**src/rtl/instr_prefetch_queue.sv**
```systemverilog
// Sequential instruction prefetcher feeding IF/ID through a DEPTH-entry in-order {pc, instr} queue.
// Latency: a response pushed at edge N is at the head in cycle N+1; redirect empties it at the next edge.
// Backpressure: out_ready low fills the queue; mem_req is withheld until a pop guarantees a free slot.
module instr_prefetch_queue #(
    parameter int          DEPTH    = 4,
    parameter logic [31:0] RESET_PC = 32'h0000_0000
) (
    input  logic        clk,
    input  logic        rst_n,
    input  logic        redirect_valid,
    input  logic [31:0] redirect_pc,
    output logic        mem_req,
    output logic [31:0] mem_addr,
    input  logic        mem_rvalid,
    input  logic [31:0] mem_rdata,
    output logic        out_valid,
    output logic [31:0] out_pc,
    output logic [31:0] out_instr,
    input  logic        out_ready
);
    localparam int PW  = (DEPTH > 1) ? $clog2(DEPTH) : 1;
    localparam int CW  = $clog2(DEPTH + 1);
    localparam int CW1 = CW + 1;

    typedef enum logic [1:0] {ST_IDLE, ST_WAIT, ST_WAIT_DISCARD} state_t;

    state_t        state_q, state_d;
    logic [31:0]   fetch_pc_q, fetch_pc_d;
    logic [CW-1:0] count_q, count_d;
    logic [PW-1:0] rd_ptr_q, rd_ptr_d;
    logic [PW-1:0] wr_ptr_q, wr_ptr_d;
    logic [31:0]   pc_mem_q    [DEPTH];
    logic [31:0]   instr_mem_q [DEPTH];

    logic          resp;
    logic          push;
    logic          pop;
    logic          space;
    logic [CW:0]   count_sum;

    function automatic logic [PW-1:0] ptr_inc(input logic [PW-1:0] p);
        return (p == PW'(DEPTH - 1)) ? '0 : p + PW'(1);
    endfunction

    always_ff @(posedge clk or negedge rst_n) begin
        if (!rst_n) begin
            state_q <= ST_IDLE;
        end else begin
            state_q <= state_d;
        end
    end

    // Redirect needs no explicit arm: mem_req is already low, so WAIT without a
    // response falls into WAIT_DISCARD and every other case lands in IDLE.
    always_comb begin
        state_d = state_q;
        case (state_q)
            ST_IDLE: begin
                if (mem_req) state_d = ST_WAIT;
            end
            ST_WAIT: begin
                if (mem_rvalid)          state_d = mem_req ? ST_WAIT : ST_IDLE;
                else if (redirect_valid) state_d = ST_WAIT_DISCARD;
            end
            ST_WAIT_DISCARD: begin
                if (mem_rvalid) state_d = ST_IDLE;
            end
            default: state_d = ST_IDLE;
        endcase
    end

    // The slot check looks at the occupancy after this cycle's push/pop, so the
    // request issued now always has room for its response.
    always_comb begin
        resp      = (state_q == ST_WAIT) && mem_rvalid;
        push      = resp && !redirect_valid;
        out_valid = (count_q != '0);
        pop       = out_valid && out_ready && !redirect_valid;
        count_sum = {1'b0, count_q} + CW1'(push) - CW1'(pop);
        space     = count_sum < CW1'(DEPTH);
        mem_req   = rst_n && !redirect_valid && space && ((state_q == ST_IDLE) || resp);
        mem_addr  = resp ? fetch_pc_q + 32'd4 : fetch_pc_q;
        out_pc    = out_valid ? pc_mem_q[rd_ptr_q]    : 32'h0;
        out_instr = out_valid ? instr_mem_q[rd_ptr_q] : 32'h0;
    end

    always_comb begin
        fetch_pc_d = fetch_pc_q;
        count_d    = count_sum[CW-1:0];
        rd_ptr_d   = rd_ptr_q;
        wr_ptr_d   = wr_ptr_q;
        if (push) begin
            fetch_pc_d = fetch_pc_q + 32'd4;
            wr_ptr_d   = ptr_inc(wr_ptr_q);
        end
        if (pop) begin
            rd_ptr_d = ptr_inc(rd_ptr_q);
        end
        if (redirect_valid) begin
            fetch_pc_d = redirect_pc & 32'hFFFF_FFFC;
            count_d    = '0;
            rd_ptr_d   = '0;
            wr_ptr_d   = '0;
        end
    end

    always_ff @(posedge clk or negedge rst_n) begin
        if (!rst_n) begin
            fetch_pc_q <= RESET_PC;
            count_q    <= '0;
            rd_ptr_q   <= '0;
            wr_ptr_q   <= '0;
        end else begin
            fetch_pc_q <= fetch_pc_d;
            count_q    <= count_d;
            rd_ptr_q   <= rd_ptr_d;
            wr_ptr_q   <= wr_ptr_d;
        end
    end

    // Storage needs no reset: out_* are masked by count_q until a slot is written.
    always_ff @(posedge clk) begin
        if (push) begin
            pc_mem_q[wr_ptr_q]    <= fetch_pc_q;
            instr_mem_q[wr_ptr_q] <= mem_rdata;
        end
    end

endmodule

```
**config.mk**
```make
export PLATFORM = ihp-sg13g2
export DESIGN_NAME = instr_prefetch_queue
export DESIGN_NICKNAME = d
export VERILOG_FILES = /design/src/rtl/instr_prefetch_queue.sv
export SDC_FILE = /design/constraint.sdc
export NUM_CORES = 1
export LEC_CHECK = 0
export BUFFER_PORTS_ARGS = -buffer_cell sg13g2_buf_2
export CORE_MARGIN = 22
export CORE_UTILIZATION = 63
export DETAILED_ROUTE_END_ITERATION = 10
export GPL_ROUTABILITY_DRIVEN = 0
export PLACE_DENSITY_LB_ADDON = 0.08
export SKIP_CTS_REPAIR_TIMING = 1
export SLEW_MARGIN = 20
export SYNTH_ARGS = -nofsm -noshare
export SYNTH_HDL_FRONTEND = slang
export SYNTH_SLANG_ARGS = --single-unit
```
**constraint.sdc**
```tcl
create_clock -name clk -period 2.85 [get_ports clk]
set_clock_uncertainty 0.05 [all_clocks]
set_input_delay 0.1425 -clock clk [delete_from_list [all_inputs] [get_ports clk]]
set_output_delay 0.1425 -clock clk [all_outputs]
set_load 0.03 [all_outputs]
```
==> results of run 1 <==
-- power by group --
part | internal [mW] | total (mW) | switching (mW)
combinational | 0.783 | 1.35 | 0.572
sequential | 6.14 | 6.36 | 0.219
clock | 2.26 | 3.41 | 1.15
total | 9.18 | 11.1 | 1.94
-- cells by family after synthesis --
kind of cell / synth area share [%]
other cells: 0.0588
simple gates: 5.69
buf+inv: 4.79
compound gates: 0.412
xor+xnor: 2.06
flops: 57.0
mux: 30.0
-- sequential cells by signal, summed over array words and instances (netlist names) --
register / flops
rd_ptr_q: 2
instr_mem_q: 128
wr_ptr_q: 2
state_q: 2
fetch_pc_q: 30
count_q: 3
pc_mem_q: 120
-- stage by stage --
| stage | setup slack (ns) | utilization (%) | power [mW] | hold WS, ns |
|---|---|---|---|---|
| after floorplan | 1.27 | - | 7.36 | 0.148 |
| after global placement | 0.782 | 70.8 | 7.66 | 0.240 |
| after detailed placement | 0.728 | 70.8 | 7.70 | 0.257 |
| after CTS | 0.483 | 76.0 | 11.1 | -0.0690 |
| after global routing | 0.266 | 78.7 | 11.4 | 0.00109 |
| final | 0.417 | 78.7 | 11.1 | 0.0350 |
-- Yosys cell counts (5+ instances only) --
cell type | number | area share [%]
nand4_1 | 14 | 0.62
nand2_1 | 13 | 0.38
nand3_1 | 14 | 0.51
buf_8 | 16 | 1.5
mux4_1 | 62 | 9.6
and2_1 | 71 | 2.6
xnor2_1 | 28 | 1.6
buf_1 | 47 | 1.4
mux2_1 | 274 | 20
dfrbpq_1 | 287 | 57
nor2_1 | 11 | 0.32
xor2_1 | 7 | 0.41
nor4_1 | 10 | 0.44
a21oi_1 | 5 | 0.18
buf_2 | 23 | 0.85
inv_1 | 11 | 0.24
-- worst register-to-register path: stages (launching register included) --
cell,delay [ns]
dfrbpq_1,0.21
nand3b_1,0.35
buf_2,0.21
nor4_1,0.19
buf_1,0.26
buf_2,0.23
buf_1,0.26
mux2_1,0.22
-- layer usage --
| metal | track usage [%] | routed length (um) | up-vias |
|---|---|---|---|
| Metal1 | - | - | 4414 |
| Metal4 | 0.105 | 643 | 2 |
| Metal2 | 23.8 | 23800 | 3668 |
| Metal3 | 15.0 | 18500 | 73 |
| Metal5 | 0 | 6 | - |
-- worst max path at each step --
| stage | startpoint | to | slack [ns] |
|---|---|---|---|
| detailed placement | mem_rvalid | instr_mem_q[3][3] | 0.73 |
| global placement | mem_rvalid | instr_mem_q[3][10] | 0.78 |
| finish | mem_rvalid | mem_addr[21] | 0.42 |
| CTS | state_q[1] | mem_addr[21] | 0.48 |
| global route | mem_rvalid | mem_addr[21] | 0.27 |
| floorplan | fetch_pc_q[10] | fetch_pc_q[27] | 1.27 |
-- layout make-up --
cell class                      count  area (um2)  area share (%)
Sequential cell                   287       14100            46.0
Inverter                           11        59.9           0.196
Multi-Input combinational cell    535        9430            30.8
Clock buffer                       49        2030            6.63
Timing Repair Buffer              315        3180            10.4
Clock inverter                      1        5.44          0.0178
Tie cell                          252        1830            5.98
==> results.md, run 1 <==
* Critical path data arrival time at 2.24 ns
* WHS Path Cells at 2
* Ys flop type: dfrbpq_1
* Sequential share of the synthesized area at 57.0%
* Initial antenna violation count at 0
* Placed Cells at 1,336
* Synth Area per Inst at 26.6 um2
* R2R Setup Slk at 0.75 ns
* Final wirelength at 43.0 mm
* Overall die width at 242 um
* Crit path launch type: input port
* H-Tree Depth at 3
* Register bit total from synthesis at 287
* Area of the mapped netlist at 24,700 um2
* Antenna cells at 0
* Routed vias at 8,157
* Clk slew on worst S/H paths at 0.02 ns
* Worst path top cell family by delay: simple AND/OR/NAND/NOR gates
* Placed inst area at 27,500 um2
* RSZ-0062 raised after global routing: false
* R2R Path End: instr_mem_q[3][4]
* Crit-path cells: dlygate4sd3_1, buf_2, nand3b_1, nor4_2, buf_1, nand4_1, xnor2_1, buf_2
* Port bufs at 160
* Most frequent cells in the layout: dfrbpq_1, mux2_1, tiehi, buf_2, buf_1
* Residual DRC at 0
* Number of unique standard cell types used by synthesis at 30
* Num ports at 167
* CTS tree: done
* Max FO, Critical Path at 8
* Hold Path End: fetch_pc_q[30]
* Worst path bufs/invs at 4
* Pwr Density at 364 nW/um2
* Largest net degree at the start of global routing at 9
* CTS sink cnt at 287
* Post-route ant nets at 0
* CP peak stage delay at 0.51 ns
* Routed length per instance at 29.7 um
* Clock buffer count from CTS at 45
* Post-route insts no fill at 1,450
* Crit. End Element: output port
* Die H at 242 um
* Vias in the first global route at 8,888
* Row count at 52
* Worst min path class: in -> reg
* Max-slew violation count at 0
* Max cap viols at 0
* R2R depth at 7
* Overflow after GRT at 0
* Leakage at 768 nW
* Worst slew pin tran at 0.543 ns
* Setup TNS at 0 ns
* IR drop worst, VDD at 7.89 mV
* Starting density of the core at 63.5%
* Global-route wire length before repair at 64.5 mm
* Core Region at 38,900 um2
* Worst reg2reg path startpoint: state_q[1]
* Share of cells above drive strength 1 at 15.3%
* Kind of critical path: in -> out
* Post-Syn Instances at 928
* Critical path depth at 8
* Fmax at 0.411 GHz
* Die area at 58,500 um2
* Synth-to-layout area growth at 23.9%
* Final period util at 85.4%
* Via density per instance at 5.63
* Final hold vios at 0
* Clk buf depth at 3
* Clk root buf: buf_8
* Final setup vio count at 0
* Worst-Skew Late Latency at 0.30 ns
* Post-Layout Inst Area at 30,600 um2
* DRT Pass-1 Iters at 4
* Slew headroom at 78.3%
* Status: finished, final reports clean
* Crit-path slowest cell: nor4_2
* DRT iter0 DRCs at 433
* FILL cells at 1,372
* Hold Path Origin: redirect_pc[30]
* Max-fanout violation count at 0
* Tmin final at 2.43 ns
* Most common cell after layout, fill and taps aside: dfrbpq_1
* TAP cells at 0
* Required @ worst endpoint at 2.66 ns
* Total GRT Usage at 9.49%
* Final net count at 1,516
* Detailed placer's ending HPWL at 32.0 mm
* Synth warn at 1
* Most used cell, CP: buf_2
Note: power is estimated with default switching activity, not from simulation.
==> run 2: changes to the inputs <==
Settings changed: BUFFER_PORTS_ARGS -buffer_cell sg13g2_buf_2 to -buffer_cell sg13g2_buf_4.
==> results.md, run 2 (same netlist as run 1, synthesis figures left out) <==
* CTS sink cnt at 287
* Critical path depth at 9
* H-Tree Depth at 3
* Placed inst area at 28,400 um2
* Final setup vio count at 0
* Max-fanout violation count at 0
* Detailed placer's ending HPWL at 31.8 mm
* Worst slew pin tran at 0.896 ns
* Critical path data arrival time at 2.16 ns
* Initial antenna violation count at 0
* Routed length per instance at 29.7 um
* Pwr Density at 356 nW/um2
* Share of cells above drive strength 1 at 16.7%
* Starting density of the core at 63.5%
* Crit path from: mem_rvalid
* Overflow after GRT at 0
* Max-slew violation count at 0
* Status: finished, final reports clean
* RSZ-0062 raised after global routing: false
* Util after Layout at 81.1%
* Hold Worst Slack at 0.0527 ns
* TAP cells at 0
* Kind of critical path: in -> out
* Post-route ant nets at 0
* Post-Layout Inst Area at 31,500 um2
* Clk root buf: buf_8
* Residual DRC at 0
* Crit-path slowest cell: nor4_2
* Via density per instance at 5.70
* Top Registers: instr_mem_q: 128 flops, pc_mem_q: 120 flops, fetch_pc_q: 30 flops
* Row count at 52
* Slew headroom at 64.3%
* FILL cells at 1,298
* Worst reg2reg path startpoint: state_q[1]
* Crit path launch type: input port
* Routed vias at 8,247
* Fmax at 0.426 GHz
* Tmin final at 2.35 ns
* Port bufs at 160
* Clk slew on worst S/H paths at 0.03 ns
* Clock buffer count from CTS at 45
* Largest reg by FF count: instr_mem_q
* Worst-Skew Late Latency at 0.31 ns
* Post-route insts no fill at 1,448
* R2R depth at 6
* Setup crit end: mem_addr[21]
* Worst min path class: in -> reg
* R2R Setup Slk at 0.56 ns
* Global-route wire length before repair at 64.8 mm
* R2R Path End: pc_mem_q[2][9]
* Die H at 242 um
* IR drop worst, VDD at 7.08 mV
* Most frequent cells in the layout: dfrbpq_1, mux2_1, tiehi, buf_4, and2_1
* DRT iter0 DRCs at 313
* Hold Path Origin: out_ready
* CP peak stage delay at 0.37 ns
* Max cap viols at 0
* Total GRT Usage at 9.51%
* Core Region at 38,900 um2
* Largest net degree at the start of global routing at 9
* Synth-to-layout area growth at 27.7%
* Crit-path cells: dlygate4sd3_1, buf_4, nand3b_1, nor4_2, buf_1, buf_1, nand4_1, xnor2_1, buf_4
* Clk buf depth at 3
* Worst path bufs/invs at 5
* Most common cell after layout, fill and taps aside: dfrbpq_1
* Worst path top cell family by delay: buffers and inverters
* Placed Cells at 1,334
* Die area at 58,500 um2
* Final period util at 82.4%
* Max reg flops at 128
* DRT Pass-1 Iters at 4
* Final hold vios at 0
* Max FO, Critical Path at 7
* Leakage at 737 nW
* CTS tree: done
* Required @ worst endpoint at 2.66 ns
* Crit. End Element: output port
* Setup TNS at 0 ns
* Vias in the first global route at 9,007
* Final wirelength at 43.0 mm
* Final net count at 1,514
* Num ports at 167
* Overall die width at 242 um
* Antenna cells at 0
[run 2: changes by cell type in the layout (fill, tap and decap cells not counted)]
| cell | before | now |
|---|---|---|
| buf_4 | 1 | 163 |
| buf_8 | 9 | 11 |
| buf_2 | 167 | 23 |
| buf_1 | 83 | 61 |
[run 2: metrics by stage]
| step | setup WS, ns | power, mW |
|---|---|---|
| after global placement | 0.517 | 7.76 |
| after detailed placement | 0.519 | 7.79 |
| after global routing | 0.321 | 11.5 |
| after floorplan | 1.27 | 7.36 |
| after CTS | 0.504 | 11.2 |
| final | 0.501 | 11.2 |
[run 2: tightest hold or removal path: stages]
cell and delay [ns]:
buf_4 0.07, nand3_1 0.05, xor2_1 0.08, nor2_1 0.04
[run 2: how the worst min path moves through the flow]
stage | endpoint | cells after the start
floorplan | state_q[1] | 1
global placement | state_q[0] | 1
detailed placement | state_q[0] | 1
CTS | state_q[1] | 2
global route | rd_ptr_q[1] | 4
finish | rd_ptr_q[1] | 4
[run 2: power by group]
group          internal, mW  switching (mW)
Combinational         0.870           0.583
Sequential             6.14           0.219
Clock                  2.26            1.16
Total                  9.27            1.96
[run 2: final cells by class]
class,instances,area (um2),share of cell area (%)
Clock buffer,49,2030,6.43
Clock inverter,1,5.44,0.0173
Inverter,11,59.9,0.190
Multi-Input combinational cell,535,9430,29.9
Sequential cell,287,14100,44.6
Tie cell,252,1830,5.80
Timing Repair Buffer,313,4110,13.0
[run 2: layer usage]
metal	wire length [um]	up-vias	part of all wire [%]	track usage [%]
Metal2	23400	3756	55	23.5
Metal1	-	4414	-	-
Metal3	19100	77	44	15.4
Metal4	454	0	1.1	0.00750
Metal5	0	-	0	0
==> run 3: changes to the inputs <==
Settings changed: ABC_AREA from default to 1, CORE_UTILIZATION 63 to 53.
Clock period 2.85 ns to 2.1 ns, I/O delays scaled along.
==> results.md, run 3 <==
* Status: complete, but fails checks
* Failing checks: setup timing
* Synth-to-layout area growth at 33.5%
* CTS sink cnt at 287
* DRT Pass-1 Iters at 4
* Post-Syn Instances at 1,600
* Clk buf depth at 3
* Sequential share of power at 51.5%
* Most frequent cells in the layout: o21ai_1, dfrbpq_1, nand2_1, tiehi, buf_1
* H-Tree Depth at 3
* Post-route insts no fill at 2,245
* Util after Layout at 71.6%
* Max-slew violation count at 0
* Share of cells above drive strength 1 at 13.2%
* Metal3 Resource Use GR at 15.3%
* Synth Area per Inst at 15.7 um2
* Pre-CTS setup slack at -0.128 ns
* Crit. End Element: output port
* Max-fanout violation count at 0
* Total GRT Usage at 9.60%
* Kind of critical path: reg -> out
* Clock buffer count from CTS at 45
* Largest net degree at the start of global routing at 9
* Worst min path class: in -> reg
* Pwr Density at 538 nW/um2
* Die area at 68,500 um2
* Vias in the first global route at 12,037
* Clock Power Share at 25.8%
* Routed vias at 12,179
* DRT iter0 DRCs at 551
* Top Registers: instr_mem_q: 128 flops, pc_mem_q: 120 flops, fetch_pc_q: 30 flops
* Final net count at 2,311
* Top-count cell post-synth: o21ai_1
* Die H at 262 um
* Setup TNS at -1.84 ns
* GR Util Metal4 at 0%
* R2R Path End: fetch_pc_q[28]
* Crit path launch type: flop
* Final wirelength at 51.8 mm
* Slew headroom at 85.4%
* Area leader, netlist: dfrbpq_1
* Routed length per instance at 23.1 um
* Hold Worst Slack at 0.00128 ns
* R2R Setup Slk at -0.02 ns
* Starting density of the core at 53.7%
* Required @ worst endpoint at 1.95 ns
* Switching Share at 23.8%
* FILL cells at 2,179
* Post-Layout Inst Area at 33,600 um2
* WHS Path Cells at 3
* Overall die width at 262 um
* Number of unique standard cell types used by synthesis at 26
* Leakage at 1060 nW
* Port bufs at 160
* CTS tree: done
* Worst slew pin tran at 0.367 ns
* Switch Pwr at 4.30 mW
* Placed inst area at 30,100 um2
* Core Region at 46,800 um2
* Final WS setup at -0.356 ns
* Antenna cells at 0
* Critical path data arrival time at 2.30 ns
* Top cell type's share of synthesized area at 55.9%
* Worst-Skew Late Latency at 0.30 ns
* Initial antenna violation count at 0
* R2R depth at 17
* Worst reg2reg path startpoint: fetch_pc_q[4]
* Synth warn at 1
* Sequential share of the synthesized area at 55.9%
* Fmax at 0.407 GHz
* P_int at 13.8 mW
* Num ports at 167
* Clk slew on worst S/H paths at 0.03 ns
* IR drop worst, VDD at 11.8 mV
* Most common cell after layout, fill and taps aside: o21ai_1
* Clk root buf: buf_8
* Register area at 14,100 um2
* Detailed placer's ending HPWL at 39.2 mm
* Comb pwr share at 22.7%
* Register bit total from synthesis at 287
* Final hold vios at 0
* Area of the mapped netlist at 25,100 um2
* Placed Cells at 2,112
* Post-route ant nets at 0
* Max reg flops at 128
* Ys flop type: dfrbpq_1
* Metal2 Track Usage GR at 24.1%
* Global-route wire length before repair at 79.1 mm
* RSZ-0062 raised after global routing: true
* Overflow after GRT at 0
* Largest reg by FF count: instr_mem_q
* Hold Path End: instr_mem_q[3][20]
* Hold Path Origin: mem_rdata[20]
* Tmin final at 2.46 ns
* Most common library cells after synthesis: o21ai_1, dfrbpq_1, nand2_1, inv_1, a21oi_1
* Max FO, Critical Path at 3
* Residual DRC at 0
* Max cap viols at 0
* GR peak layer: Metal2
* TAP cells at 0
* Final period util at 117%
* Row count at 57
* Final setup vio count at 9
* Synth area leaders: dfrbpq_1, o21ai_1, nand2_1
* Multi-input gate area in the final layout at 9530 um2
* Via density per instance at 5.42
* Total power at 18.1 mW
==> run 3: cell count changes after synthesis, sizes merged, moves of 9 or more <==
| cell | previous run | this run |
|---|---|---|
| nand3 | 14 | 82 |
| buf | 93 | 118 |
| mux4 | 62 | 0 |
| a21oi | 5 | 130 |
| nor3 | 4 | 16 |
| nor4 | 11 | 2 |
| and2 | 71 | 0 |
| nor2 | 11 | 24 |
| mux2 | 278 | 24 |
| nand2 | 13 | 291 |
| inv | 11 | 142 |
| nand2b | 2 | 125 |
| o21ai | 3 | 318 |
==> run 3: critical path: stages, from the launching register on <==
cell and delay (ns):
dfrbpq_2 0.18, nand2_2 0.05, nor2_2 0.07, nand3_1 0.15, nor3_2 0.16, nand4_1 0.17
nor3_2 0.12, nand4_1 0.18, nor3_2 0.11, nand3_1 0.14, buf_1 0.11, nor2_2 0.07
nand2b_2 0.07, nand2_2 0.05, nand3_1 0.08, o21ai_1 0.10, buf_4 0.18
==> run 3: power groups by stage <==
stage | Combinational, mW | Sequential (mW) | Clock, mW
after CTS | 3.97 | 9.30 | 4.72
after floorplan | 2.50 | 9.23 | 0
after detailed placement | 3.94 | 9.36 | 0
after global placement | 3.85 | 9.32 | 0
after global routing | 4.51 | 9.38 | 4.90
final | 4.09 | 9.31 | 4.67
==> run 3: layout make-up <==
class                      instances  share of cell area [%]
clock buffer                      49                    6.04
timing repair buffer             463                    15.8
multi-input combinational       1051                    28.4
clock inverter                     1                  0.0162
tie                              252                    5.45
sequential                       287                    41.9
inverter                         142                    2.36
==> run 3: how the worst max path moves through the flow <==
stage / startpoint / endpoint / slack, ns / depth (start not counted)
3_3_place_gp: fetch_pc_q[11] / mem_addr[31] / 0.02 / 15
3_5_place_dp: mem_rvalid / instr_mem_q[2][0] / -0.13 / 10
6_report: fetch_pc_q[4] / mem_addr[30] / -0.36 / 16
4_1_cts: fetch_pc_q[11] / mem_addr[30] / -0.40 / 15
5_1_grt: fetch_pc_q[4] / mem_addr[30] / -0.61 / 16
2_1_floorplan: fetch_pc_q[3] / fetch_pc_q[28] / 0.07 / 14
==> run 3: cell families after synthesis <==
| family | after synthesis | share of synthesized area, % |
|---|---|---|
| xor+xnor | 27 | 1.56 |
| buf+inv | 260 | 6.53 |
| mux | 24 | 1.73 |
| other cells | 2 | 0.0577 |
| simple gates | 547 | 17.8 |
| compound gates | 453 | 16.4 |
| flops | 287 | 55.9 |
==> run 3: layer usage <==
metal / vias to the layer above / wire [um] / share of wire [%]
Metal5: - / 0 / 0
Metal4: 0 / 1190 / 2.3
Metal3: 217 / 22100 / 43
Metal2: 5448 / 28500 / 55
Metal1: 6514 / - / -
